$ cat src/rtl/vend_dispense_ctrl.sv
// Dispense sequencer: queues vend/change events from the vending FSM and
// drives the motor and coin hopper one handshaked action at a time. Optional stats: VEND_DISP_STATS_EN.
module vend_dispense_ctrl #(
    parameter int DEPTH   = 4,
    parameter int TIMEOUT = 1000,
    parameter int GAP     = 4
) (
    input  logic                     clk,
    input  logic                     rst_n,
    input  logic                     vend_i,
    input  logic [1:0]               change_i,
    output logic                     motor_on,
    input  logic                     motor_done,
    output logic                     coin_eject,
    input  logic                     coin_ack,
    input  logic                     clr,
    output logic                     busy,
    output logic                     fault,
    output logic                     overflow,
    output logic [$clog2(DEPTH):0]   level,
    output logic [15:0]              vend_count,
    output logic [15:0]              coin_count
);

    localparam int AW      = $clog2(DEPTH);
    localparam int CNT_MAX = (TIMEOUT > GAP) ? TIMEOUT : GAP;
    localparam int CW      = $clog2(CNT_MAX + 1);
    localparam logic [CW-1:0] TO_LAST  = CW'(TIMEOUT - 1);
    localparam logic [CW-1:0] GAP_LAST = CW'(GAP - 1);
    localparam logic [AW:0]   FULL_LVL = (AW + 1)'(DEPTH);

    typedef enum logic [2:0] {S_IDLE, S_MOTOR, S_COIN, S_GAP, S_FAULT} state_t;

    state_t          r_state;
    state_t          w_state_nxt;
    logic [2:0]      r_mem [DEPTH];
    logic [AW-1:0]   r_wr_ptr;
    logic [AW-1:0]   r_rd_ptr;
    logic [AW:0]     r_level;
    logic            r_vend;
    logic [1:0]      r_coins;
    logic [CW-1:0]   r_cnt;
    logic            r_fault;
    logic            r_overflow;

    logic            w_evt;
    logic [1:0]      w_ncoins;
    logic            w_pop;
    logic            w_full;
    logic            w_push;
    logic            w_drop;
    logic [2:0]      w_head;
    logic            w_motor_ack;
    logic            w_coin_ack;
    logic            w_acting;
    logic            w_timeout;
    logic            w_gap_done;

    // Reserved code 11 carries no coins; it only matters if vend_i rides along.
    always_comb begin
        w_ncoins = 2'd0;
        case (change_i)
            2'b01:   w_ncoins = 2'd1;
            2'b10:   w_ncoins = 2'd2;
            default: w_ncoins = 2'd0;
        endcase
    end

    assign w_evt       = vend_i | (change_i == 2'b01) | (change_i == 2'b10);
    assign w_pop       = (r_state == S_IDLE) && (r_level != '0);
    assign w_full      = (r_level == FULL_LVL);
    assign w_push      = w_evt && (!w_full || w_pop);
    assign w_drop      = w_evt && w_full && !w_pop;
    assign w_head      = r_mem[r_rd_ptr];
    assign w_motor_ack = (r_state == S_MOTOR) && motor_done;
    assign w_coin_ack  = (r_state == S_COIN) && coin_ack;
    assign w_acting    = (r_state == S_MOTOR) || (r_state == S_COIN);
    assign w_timeout   = w_acting && !w_motor_ack && !w_coin_ack && (r_cnt == TO_LAST);
    assign w_gap_done  = (r_state == S_GAP) && (r_cnt == GAP_LAST);

    always_ff @(posedge clk) begin
        if (w_push) begin
            r_mem[r_wr_ptr] <= {vend_i, w_ncoins};
        end
    end

    always_ff @(posedge clk or negedge rst_n) begin
        if (!rst_n) begin
            r_wr_ptr <= '0;
            r_rd_ptr <= '0;
            r_level  <= '0;
        end else begin
            if (w_push) r_wr_ptr <= r_wr_ptr + AW'(1);
            if (w_pop)  r_rd_ptr <= r_rd_ptr + AW'(1);
            case ({w_push, w_pop})
                2'b10:   r_level <= r_level + (AW + 1)'(1);
                2'b01:   r_level <= r_level - (AW + 1)'(1);
                default: r_level <= r_level;
            endcase
        end
    end

    always_ff @(posedge clk or negedge rst_n) begin
        if (!rst_n) begin
            r_state <= S_IDLE;
        end else begin
            r_state <= w_state_nxt;
        end
    end

    always_comb begin
        w_state_nxt = r_state;
        case (r_state)
            S_IDLE: begin
                if (w_pop) w_state_nxt = w_head[2] ? S_MOTOR : S_COIN;
            end
            S_MOTOR: begin
                if (w_motor_ack)    w_state_nxt = S_GAP;
                else if (w_timeout) w_state_nxt = S_FAULT;
            end
            S_COIN: begin
                if (w_coin_ack)     w_state_nxt = S_GAP;
                else if (w_timeout) w_state_nxt = S_FAULT;
            end
            S_GAP: begin
                if (w_gap_done) begin
                    if (r_vend)               w_state_nxt = S_MOTOR;
                    else if (r_coins != 2'd0) w_state_nxt = S_COIN;
                    else                      w_state_nxt = S_IDLE;
                end
            end
            S_FAULT: begin
                if (clr) w_state_nxt = S_IDLE;
            end
            default: w_state_nxt = S_IDLE;
        endcase
    end

    always_comb begin
        motor_on   = (r_state == S_MOTOR);
        coin_eject = (r_state == S_COIN);
        busy       = (r_level != '0) || (r_state != S_IDLE);
    end

    // One counter serves both the ack timeout and the guard gap; any state change restarts it.
    always_ff @(posedge clk or negedge rst_n) begin
        if (!rst_n) begin
            r_cnt <= '0;
        end else if (w_state_nxt != r_state) begin
            r_cnt <= '0;
        end else if (w_acting || (r_state == S_GAP)) begin
            r_cnt <= r_cnt + CW'(1);
        end else begin
            r_cnt <= '0;
        end
    end

    always_ff @(posedge clk or negedge rst_n) begin
        if (!rst_n) begin
            r_vend  <= 1'b0;
            r_coins <= 2'd0;
        end else if (w_pop) begin
            r_vend  <= w_head[2];
            r_coins <= w_head[1:0];
        end else if (w_motor_ack) begin
            r_vend  <= 1'b0;
        end else if (w_coin_ack) begin
            r_coins <= r_coins - 2'd1;
        end else if (w_timeout) begin
            r_vend  <= 1'b0;
            r_coins <= 2'd0;
        end
    end

    // A timeout outranks a coincident clr so the fault is never lost.
    always_ff @(posedge clk or negedge rst_n) begin
        if (!rst_n) begin
            r_fault    <= 1'b0;
            r_overflow <= 1'b0;
        end else begin
            if (w_timeout)                        r_fault <= 1'b1;
            else if (clr && (r_state == S_FAULT)) r_fault <= 1'b0;
            if (w_drop)   r_overflow <= 1'b1;
            else if (clr) r_overflow <= 1'b0;
        end
    end

    assign fault    = r_fault;
    assign overflow = r_overflow;
    assign level    = r_level;

`ifdef VEND_DISP_STATS_EN
    logic [15:0] r_vend_cnt;
    logic [15:0] r_coin_cnt;

    always_ff @(posedge clk or negedge rst_n) begin
        if (!rst_n) begin
            r_vend_cnt <= '0;
            r_coin_cnt <= '0;
        end else begin
            if (w_motor_ack && (r_vend_cnt != 16'hFFFF)) r_vend_cnt <= r_vend_cnt + 16'd1;
            if (w_coin_ack && (r_coin_cnt != 16'hFFFF))  r_coin_cnt <= r_coin_cnt + 16'd1;
        end
    end

    assign vend_count = r_vend_cnt;
    assign coin_count = r_coin_cnt;
`else
    assign vend_count = '0;
    assign coin_count = '0;
`endif

endmodule

$ cat config.mk
export PLATFORM = ihp-sg13g2
export DESIGN_NAME = vend_dispense_ctrl
export DESIGN_NICKNAME = d
export VERILOG_FILES = /design/src/rtl/vend_dispense_ctrl.sv
export SDC_FILE = /design/constraint.sdc
export NUM_CORES = 1
export LEC_CHECK = 0
export BUFFER_PORTS_ARGS = -buffer_cell sg13g2_buf_4
export CAP_MARGIN = 20
export CORE_MARGIN = 17
export CORE_UTILIZATION = 50
export CTS_BUF_LIST = sg13g2_buf_8
export DETAILED_ROUTE_END_ITERATION = 10
export HOLD_SLACK_MARGIN = 0.15
export PLACE_DENSITY = 0.81
export SLEW_MARGIN = 10
export SYNTH_ARGS = -nofsm -noshare
export SYNTH_HDL_FRONTEND = slang
export SYNTH_SLANG_ARGS = --single-unit
$ cat constraint.sdc
create_clock -name clk -period 1.57 [get_ports clk]
set_input_delay 0.157 -clock clk [delete_from_list [all_inputs] [get_ports clk]]
set_output_delay 0.157 -clock clk [all_outputs]
set_load 0.01 [all_outputs]
==> summary.txt, run 1 <==
Yosys
  • Distinct cells, synth: 34
  • Main combinational cell family by area after synthesis: simple AND/OR/NAND/NOR gates
  • Synth area leader: dfrbpq_1
  • Synth area leaders: dfrbpq_1 (50%), mux2_1 (6.9%), buf_1 (6.3%), o21ai_1 (3.2%), xnor2_1 (3.2%)
  • Cell count after synthesis: roughly 210
  • Register area share after synthesis: 0.4953
  • Synth top area share: 0.4953
  • Synth warnings: 1
  • Commonest cells in the netlist: dfrbpq_1 (37), buf_1 (32), mux2_1 (14), nor2_1 (14)
  • Xor and xnor area share after synthesis: 0.05156
  • Count leader, synth: dfrbpq_1
  • Avg Cell Area, Syn: 17.26 um^2
  • Simple-gate share of the synthesized area: 0.1939
  • Mapped cell area: between 0.003 and 0.004 mm^2
  • Register bit total from synthesis: 37
  • Mux cell area share after synthesis: 0.1006
  • Area fraction in compound gates after synthesis: 0.05502
  • Synth Flop Type: dfrbpq_1

Detailed routing
  • Drt wl/cell: 21.80 um
  • First-pass detailed-route iteration total: 4
  • DRT antenna net count: 0
  • DRT Wirelength: ~5.5 mm
  • Vias per inst: between 5 and 6
  • Via count: around 1400
  • Drt drc: 0
  • Initial DRC Count: 70

STA
  • Final setup vio count: 0
  • Slew margin rel.: 0.8889
  • Pins over their fanout limit: 0
  • F_max: between 700 and 800 MHz
  • Worst Clk Skew: just over 0.003 ns
  • Min cycle time layout: 1.335 ns
  • Final Max Tran Viols: 0
  • RSZ-0062 raised after global routing: false
  • Worst Setup Slack, final: between 0.2 and 0.25 ns
  • Fin. Hold Viols: 0
  • Final period util: 0.8501
  • Setup TNS: 0 ns
  • Slew @ Worst Pin: around 0.28 ns

Placement
  • Detail Placement HPWL: around 4.3 mm
  • Global placement routability congestion: 0.5036
  • Area after DPL: 0.003921 mm^2
  • Pre-CTS setup slack: about 0.23 ns
  • I/O Buffers: 15

Run
  • Maxcap violations: 0

Outcome
  • Outcome: completed

CTS
  • # clock sinks: 37
  • CTS Buf Count: 9
  • Setup Fix Bufs, Post-CTS: 0
  • Clock tree root driver cell: buf_8
  • Cts repair resizes: 0
  • Worst skew pair latency: about 0.17 ns
  • Cts-stage hold buffer count: 1
  • H-tree depth: 3
  • CTS clk-pin slew, worst paths: about 0.03 ns
  • Longest Clk Path Bufs: 2
  • CTS tree: done

Final layout
  • Share of cells above drive strength 1: 0.1230
  • Synth-to-layout area growth: 13.83%
  • Post-route cell area: ~0.0042 mm^2
  • Final #Nets: 259
  • Util after Layout: 0.5896
  • Ant. Diodes: 0

Global routing
  • Pin count of the biggest net entering global routing: 9
  • First-pass GRT wire length: between 8 and 9 mm
  • GRT Residual Overflow: 0
  • Vias in the first global route: approximately 1400
  • Initial antenna violation count: 0
  • Tot GR Track Use: 0.05618

Floorplanning
  • Row Count: 22
  • I/O Pins: 48
  • CORE AREA: around 0.007 mm^2
  • Die Footprint: roughly 0.014 mm^2
  • Die Span Y: 119.6 um
  • Taps Inserted: 0
  • Initial Util: 0.5180
  • Die width: 119.6 um

Setup path
  • Worst r2r path cells: 6
  • Critical path's slowest cell: dfrbpq_1
  • Crit end category: flop
  • Critical path required time: 1.62 ns
  • CP Max Fanout: 8
  • Startpoint Class: flop
  • CP cell instances: nor3_1, nor2_2, a22oi_1, nand3_1, buf_1, nor2_1
  • CP Class: reg -> reg
  • WP data arrival: about 1.4 ns
  • Largest stage delay, worst path: ~0.23 ns

Power and ir drop
  • Overall power: 3.497 mW
  • Pwr per Cell Area: about 840 mW/mm^2
  • Leak: slightly above 200 nW
  • Worst vdd ir: between 0.008 and 0.009 V

Min path
  • Hold WC Path Type: in -> async
[layout make-up]
cell class	instances	area (um^2)
sequential	37	1813
clock inverter	3	16.33
inverter	11	59.88
fill	367	2899
clock buffer	9	212.3
timing repair buffer	22	277.6
multi-input combinational	126	1468
tie	44	319.3
[power breakdown]
part	internal (mW)	switching [mW]	total [mW]
clock	0.425	0.246	0.672
sequential	1.76	0.198	1.96
combinational	0.484	0.384	0.868
[per-stage QoR]
step,instances,hold slack [ns]
floorplan,254,0.2386
global placement,239,0.2941
detailed placement,239,0.2938
CTS,252,0.1695
global route,252,0.1609
finish,252,0.1758
[critical path, delay by kind of cell (launching register included)]
kind	cells	cell delay, ns
buf+inv	1	0.17
compound gates	1	0.15
flops	1	0.23
simple gates	4	0.65
[cells in the final DEF, fill, tap and decap left out, types with 3 or more instances in the layout]
master    instances
nand3b_1          3
xnor2_1           8
dfrbpq_1         37
tielo            32
nor2b_1           4
tiehi            12
nor3_1            5
mux4_1            3
xor2_1            5
inv_1            14
o21ai_1          13
nand3_1          12
a21oi_1           5
mux2_1           14
buf_1             6
nand2b_1          3
buf_8             9
nand4_1           4
nor2_1           14
nand2_1          13
and3_1            3
buf_4            15
[metal layers]
metal   GRT usage  wire length (um)  vias up
Metal2     0.1418              3136      606
Metal4          0                24        0
Metal5          0                 0        -
Metal1          -                 -      760
Metal3    0.08918              2334        8
[state kept, by name (all words and copies together), names as in the netlist]
signal and flops:
fault 1, level 3, overflow 1, r_cnt 10
r_coins 2, r_mem 12, r_rd_ptr 2, r_state 3
r_vend 1, r_wr_ptr 2
[path summary, 6_finish.rpt]
check | start | endpoint | slack [ns]
worst max-delay path | level[0]$_DFFE_PN0P_ | r_cnt[6]$_DFF_PN0_ | 0.24
worst min-delay path | rst_n | r_cnt[4]$_DFF_PN0_ | 0.18
worst max register to register | level[0]$_DFFE_PN0P_ | r_cnt[6]$_DFF_PN0_ | 0.24
worst min register to register | fault$_DFFE_PN0P_ | fault$_DFFE_PN0P_ | 0.30
max in group asynchronous | rst_n | overflow$_DFFE_PN0P_ | 1.12
min in group clk | vend_i | r_mem[0][2]$_DFFE_PP_ | 0.20
[logic make-up after synthesis]
| kind of cell | Yosys count |
|---|---|
| flops | 37 |
| xor+xnor | 13 |
| mux | 17 |
| other cells | 2 |
| buf+inv | 47 |
| simple gates | 75 |
| compound gates | 21 |
Power figures use the tool's default switching activity.
==> run 2: changes to the inputs <==
==> constraint.sdc (replaced) <==
create_clock -name clk -period 1.7 [get_ports clk]
set_input_delay 0.17 -clock clk [delete_from_list [all_inputs] [get_ports clk]]
set_output_delay 0.17 -clock clk [all_outputs]
set_load 0.01 [all_outputs]
==> run 2 against run 1 <==
Effect of this change: cell count fell by 0.40%; global-route usage rose by 0.25 points; wire length up 3.1%; first-iteration DRC count decreased by 19%; clock-buffer cell count unchanged; design area decreased by 0.39%; combinational power decreased by 7.4%; critical path type unchanged; highest routed layer unchanged.
==> summary.txt, run 2 (synthesis gave the netlist of run 1 again) <==
STA
  • Final period util: 0.7375
  • Final setup vio count: 0
  • Min cycle time layout: approximately 1.3 ns
  • Pins over their fanout limit: 0
  • Slew @ Worst Pin: ~0.29 ns
  • Worst Setup Slack, final: approximately 0.45 ns
  • Final Max Tran Viols: 0
  • Slew margin rel.: 0.8826
  • F_max: between 700 and 800 MHz
  • Setup TNS: 0 ns
  • Fin. Hold Viols: 0
  • Worst Clk Skew: around 0.0022 ns
  • RSZ-0062 raised after global routing: false

CTS
  • CTS tree: done
  • Cts-stage hold buffer count: 0
  • Setup Fix Bufs, Post-CTS: 0
  • Cts repair resizes: 0
  • CTS clk-pin slew, worst paths: about 0.03 ns
  • Worst skew pair latency: approximately 0.17 ns
  • Longest Clk Path Bufs: 2
  • # clock sinks: 37
  • H-tree depth: 3
  • Clock tree root driver cell: buf_8
  • CTS Buf Count: 9

Global routing
  • Initial antenna violation count: 0
  • Tot GR Track Use: 0.05864
  • GRT Residual Overflow: 0
  • Vias in the first global route: approximately 1500
  • First-pass GRT wire length: 9.180 mm
  • Pin count of the biggest net entering global routing: 9

Setup path
  • Critical path's slowest cell: nand3_1
  • End of the critical path: r_state[1]$_DFF_PN0_
  • CP Max Fanout: 6
  • Crit path max-delay family: simple AND/OR/NAND/NOR gates
  • WP data arrival: about 1.3 ns
  • R2R setup slack: ~0.45 ns
  • Setup crit start: r_cnt[5]$_DFF_PN0_
  • Worst path most repeated cell: o21ai_1
  • Critical path depth in cells: 5
  • CP Class: reg -> reg
  • Largest stage delay, worst path: about 0.25 ns
  • Startpoint Class: flop
  • Crit end category: flop
  • Critical path required time: about 1.7 ns
  • CP cell instances: nand4_1, nor4_1, nand3_1, o21ai_1, o21ai_1
  • RR Endpoint: r_state[1]$_DFF_PN0_
  • Worst r2r path cells: 5
  • Worst r2r src: r_cnt[5]$_DFF_PN0_
  • CP bufs+invs: 0

Floorplanning
  • Row Count: 22
  • Die width: ~120 um
  • I/O Pins: 48
  • Taps Inserted: 0
  • Die Footprint: 0.01429 mm^2
  • CORE AREA: 0.007065 mm^2
  • Die Span Y: 119.6 um
  • Initial Util: 0.5180

Power and ir drop
  • Pwr per Cell Area: between 700 and 800 mW/mm^2
  • Worst vdd ir: between 0.008 and 0.009 V
  • Leak: roughly 200 nW

Min path
  • Hold WC Path Type: in -> reg

Final layout
  • Most common cell after layout, fill and taps aside: dfrbpq_1
  • Synth-to-layout area growth: 13.39%
  • Commonest cells after routing, fill and taps aside: dfrbpq_1 (37), tielo (32), buf_4 (15)
  • Util after Layout: 0.5873
  • Ant. Diodes: 0
  • Post-route cell area: slightly above 0.004 mm^2
  • Fill cell count: between 300 and 400
  • Share of cells above drive strength 1: 0.1235
  • FF+latch area: ~0.0018 mm^2
  • Max reg flops: 12
  • Multi-input logic area: between 0.001 and 0.0015 mm^2
  • Final #Nets: 258
  • Top reg by flops: r_mem
  • Largest regs: r_mem x12, r_cnt x10

Placement
  • Area after DPL: between 0.003 and 0.004 mm^2
  • Pre-CTS setup slack: 0.4493 ns
  • I/O Buffers: 15
  • Global placement routability congestion: a little over 0.5
  • Detail Placement HPWL: roughly 4.4 mm

Detailed routing
  • DR top layer: Metal4
  • Initial DRC Count: 57
  • DRT Wirelength: 5.666 mm
  • Drt drc: 0
  • Drt wl/cell: approximately 23 um
  • Via count: ~1400
  • Metal4 WL post-DR: between 100 and 150 um
  • Metal2 WL: around 3.1 mm
  • Routed wl Metal3: 2.416 mm
  • DRT antenna net count: 0
  • Vias per inst: approximately 5.6
  • First-pass detailed-route iteration total: 4

Outcome
  • Outcome: completed

Run
  • Maxcap violations: 0
==> run 2: changes by cell type in the layout (fill, tap and decap cells not counted), sizes merged <==
| cell | previous run | this run |
|---|---|---|
| dlygate4sd3 | 1 | 0 |
==> run 2: worst min path at each step <==
stage,start,endpoint,cells past startpoint
floorplan,clr,r_state[2]$_DFF_PN0_,1
global placement,overflow$_DFFE_PN0P_,overflow$_DFFE_PN0P_,2
detailed placement,overflow$_DFFE_PN0P_,overflow$_DFFE_PN0P_,2
CTS,clr,r_state[2]$_DFF_PN0_,2
global route,clr,r_state[2]$_DFF_PN0_,2
finish,clr,r_state[2]$_DFF_PN0_,2
==> run 2: layout make-up <==
cell class,count,area share
clock buffers,9,0.05116
repair buffers,21,0.06296
clock inverters,3,0.003935
multi-input cells,126,0.3537
inverters,11,0.01443
tie cells,44,0.07696
flip-flops and latches,37,0.4368
==> run 2: stage by stage <==
step | instances | power [mW] | hold slack [ns]
3_3_place_gp | 239 | 2.605 | 0.2922
5_1_grt | 251 | 3.411 | 0.1702
3_5_place_dp | 239 | 2.626 | 0.2894
6_report | 251 | 3.242 | 0.1739
2_1_floorplan | 254 | 2.441 | 0.2516
4_1_cts | 251 | 3.260 | 0.1683
==> run 2: per-layer routing <==
metal / GRT usage / up-vias
Metal5: 0 / -
Metal4: 0 / 0
Metal3: 0.08893 / 22
Metal1: - / 755
Metal2: 0.1535 / 634
==> run 2: report_power, final <==
group	switching [mW]	total (mW)	internal (mW)
combinational	0.358	0.804	0.446
sequential	0.188	1.81	1.62
clock	0.232	0.626	0.393
total	0.779	3.24	2.46
==> run 3: changes to the inputs <==
--- a/config.mk
+++ b/config.mk
@@ -5,6 +5,7 @@
 export SDC_FILE = /design/constraint.sdc
 export NUM_CORES = 1
 export LEC_CHECK = 0
+export ABC_AREA = 1
 export BUFFER_PORTS_ARGS = -buffer_cell sg13g2_buf_4
 export CAP_MARGIN = 20
 export CORE_MARGIN = 17
@@ -12,7 +13,7 @@
 export CTS_BUF_LIST = sg13g2_buf_8
 export DETAILED_ROUTE_END_ITERATION = 10
 export HOLD_SLACK_MARGIN = 0.15
-export PLACE_DENSITY = 0.81
+export PLACE_DENSITY = 0.84
 export SLEW_MARGIN = 10
 export SYNTH_ARGS = -nofsm -noshare
 export SYNTH_HDL_FRONTEND = slang
==> constraint.sdc (replaced) <==
create_clock -name clk -period 1 [get_ports clk]
set_input_delay 0.1 -clock clk [delete_from_list [all_inputs] [get_ports clk]]
set_output_delay 0.1 -clock clk [all_outputs]
set_load 0.01 [all_outputs]
==> run 3 against run 2 <==
Effect of this change: the flow now finishes with violations (setup timing); first-iteration DRC count grew to 3.2 times the previous value; non-clock buffer count grew 92; global-route usage grew 2.1 points; maximum frequency shrank 5.4%; wire length grew 66%; clock power grew 81%; synthesized cell count grew 28%; die area grew 2.1%; combinational power grew to 3.5 times the previous value; synthesized area grew 2.9%; sequential share of layout area shrank 9.4 points; critical path type unchanged.
==> summary.txt, run 3 <==
Min path
  • Hold WC Path Type: in -> reg

CTS
  • H-tree depth: 3
  • Longest Clk Path Bufs: 2
  • CTS Buf Count: 9
  • Clock tree root driver cell: buf_8
  • # clock sinks: 37
  • Worst skew pair latency: between 0.15 and 0.2 ns
  • CTS tree: done
  • CTS clk-pin slew, worst paths: about 0.03 ns

Global routing
  • GRT Residual Overflow: 0
  • Pin count of the biggest net entering global routing: 9
  • Tot GR Track Use: 0.07960
  • Vias in the first global route: approximately 2000
  • Initial antenna violation count: 0
  • First-pass GRT wire length: between 10 and 15 mm

Yosys
  • Avg Cell Area, Syn: 13.84 um^2
  • Distinct cells, synth: 27
  • Synth top area share: 0.4814
  • Commonest cells in the netlist: nand2_1 (49), dfrbpq_1 (37), buf_1 (32)
  • Synth area leader: dfrbpq_1
  • Synth Flop Type: dfrbpq_1
  • Synth warnings: 1
  • Cell count after synthesis: approximately 270
  • Synth area leaders: dfrbpq_1 (48%), nand2_1 (9.4%), o21ai_1 (6.3%), buf_1 (6.2%), xnor2_1 (4.6%)
  • Register bit total from synthesis: 37
  • Count leader, synth: nand2_1
  • Register area share after synthesis: 0.4814
  • Mapped cell area: about 0.0038 mm^2

STA
  • Final Max Tran Viols: 0
  • Pins over their fanout limit: 0
  • Final period util: 1.326
  • Worst Clk Skew: about 0.0037 ns
  • Worst Setup Slack, final: -0.3259 ns
  • Slew margin rel.: 0.9030
  • F_max: ~750 MHz
  • Min cycle time layout: 1.326 ns
  • RSZ-0062 raised after global routing: true
  • Fin. Hold Viols: 0
  • Slew @ Worst Pin: 0.2433 ns
  • Final setup vio count: 34

Detailed routing
  • Initial DRC Count: approximately 180
  • First-pass detailed-route iteration total: 4
  • Via count: around 2200
  • Drt drc: 0
  • Vias per inst: 5.416
  • DRT antenna net count: 0
  • Drt wl/cell: approximately 23 um
  • DRT Wirelength: between 9 and 10 mm

Power and ir drop
  • Worst vdd ir: around 0.021 V
  • Leak: 156.5 nW
  • Pwr per Cell Area: about 1300 mW/mm^2
  • Overall power: roughly 6.9 mW

Outcome
  • Outcome: finished, violations left
  • Failing checks: setup timing

Floorplanning
  • Row Count: 22
  • Die width: approximately 120 um
  • Die Span Y: approximately 120 um
  • Initial Util: 0.5240
  • Die Footprint: 0.01459 mm^2
  • I/O Pins: between 40 and 50
  • CORE AREA: between 0.007 and 0.008 mm^2
  • Taps Inserted: 0

Setup path
  • Critical path's slowest cell: dfrbpq_2
  • Crit path max-delay family: simple AND/OR/NAND/NOR gates
  • CP bufs+invs: 2
  • Worst path most repeated cell: nand3_1
  • Critical path required time: roughly 1.0 ns
  • CP Max Fanout: 5
  • Startpoint Class: flop
  • Crit end category: flop
  • CP cell instances: inv_4, nand3_1, nor2_2, nand4_1, nand2b_1, nand2_2, nand3_1, nand3_1, buf_2, nor2b_1
  • WP data arrival: approximately 1.4 ns
  • CP Class: reg -> reg
  • Largest stage delay, worst path: about 0.21 ns

Final layout
  • Util after Layout: 0.7419
  • Largest regs: r_mem x12, r_cnt x10
  • Ant. Diodes: 0
  • Max reg flops: 12
  • Most common cell after layout, fill and taps aside: buf_1
  • Share of cells above drive strength 1: 0.2567
  • Final #Nets: 412
  • Synth-to-layout area growth: 41.59%
  • Fill cell count: 301
  • Top reg by flops: r_mem
  • Commonest cells after routing, fill and taps aside: buf_1 (73), inv_1 (33), tielo (32)

Placement
  • Global placement routability congestion: about 0.5
  • I/O Buffers: 15
  • Detail Placement HPWL: roughly 5.6 mm

Run
  • Maxcap violations: 0
==> run 3: changes by cell type after synthesis, moves of 5 or more <==
cell and change:
nand2_1 +36, a21oi_1 +5, mux2_1 -14, o21ai_1 +13
nor2b_1 +10, inv_1 +20
==> run 3: cells by family (layout without fill, tap and decap cells) <==
group | after synthesis | count (layout) | share of synthesized area
and+or+nand+nor | 111 | 111 | 0.2400
xor gates and xnor gates | 15 | 15 | 0.05783
AOI/OAI and AO/OA | 39 | 39 | 0.09735
other | 2 | 44 | 0.003855
DFF | 37 | 37 | 0.4814
buffers and inverters | 68 | 163 | 0.1195
==> run 3: worst paths after layout <==
check | slack, ns | depth (start not counted) | from | endpoint
max | -0.33 | 10 | r_state[2]$_DFF_PN0_ | r_cnt[6]$_DFF_PN0_
min | 0.24 | 4 | vend_i | r_mem[3][2]$_DFFE_PP_
max reg2reg | -0.33 | 10 | r_state[2]$_DFF_PN0_ | r_cnt[6]$_DFF_PN0_
min reg2reg | 0.30 | 2 | r_mem[1][1]$_DFFE_PP_ | r_mem[1][1]$_DFFE_PP_
max in group asynchronous | 0.17 | 3 | rst_n | level[0]$_DFFE_PN0P_
min in group asynchronous | 0.51 | 2 | rst_n | r_cnt[6]$_DFF_PN0_
==> run 3: per-layer routing <==
layer	vias to the layer above	wire, um	global-route usage
Metal3	131	3556	0.1069
Metal4	0	1004	0.001299
Metal1	1087	-	-
Metal5	-	0	0
Metal2	997	4846	0.2247
==> run 3: metrics by stage <==
| step | TNS [ns] | setup WS, ns | cell area, um^2 | hold WS, ns | std cells |
|---|---|---|---|---|---|
| 4_1_cts | -3.412 | -0.1995 | 5151 | 0.2390 | 405 |
| 6_report | -6.928 | -0.3259 | 5331 | 0.2448 | 409 |
| 2_1_floorplan | -2.058 | -0.1890 | 4099 | 0.1816 | 314 |
| 3_3_place_gp | -4.846 | -0.2324 | 4605 | 0.2751 | 368 |
| 3_5_place_dp | -5.940 | -0.2916 | 4605 | 0.2826 | 368 |
| 5_1_grt | -10.26 | -0.4213 | 5331 | 0.2664 | 409 |
==> run 3: worst reg2reg max path, stage delays in order, from the launching register on <==
cell and delay [ns]:
dfrbpq_2 0.21, inv_4 0.04, nand3_1 0.16, nor2_2 0.10, nand4_1 0.13, nand2b_1 0.09, nand2_2 0.06, nand3_1 0.06
nand3_1 0.13, buf_2 0.14, nor2b_1 0.08
==> run 3: area by class of cell <==
cell class	count	area (um^2)	share of cell area
multi-input cells	165	1655	0.3104
clock buffers	9	212.3	0.03982
tie cells	44	319.3	0.05990
repair buffers	113	1071	0.2008
flip-flops and latches	37	1825	0.3424
inverters	34	210.5	0.03948
clock inverters	7	38.10	0.007148
==> run 3: repair_timing <==
action	CTS	global route
gates resized for setup	32	35
endpoints found under the setup margin	32	37
setup buffers	20	8
pin swaps	11	16
gates cloned	0	0
hold buffers	2	0
endpoints found under the hold margin	4	0
==> run 3: report_power, final <==
part	switching, mW	internal [mW]	total (mW)
clock	0.444	0.682	1.13
combinational	1.48	1.33	2.81
sequential	0.238	2.71	2.95
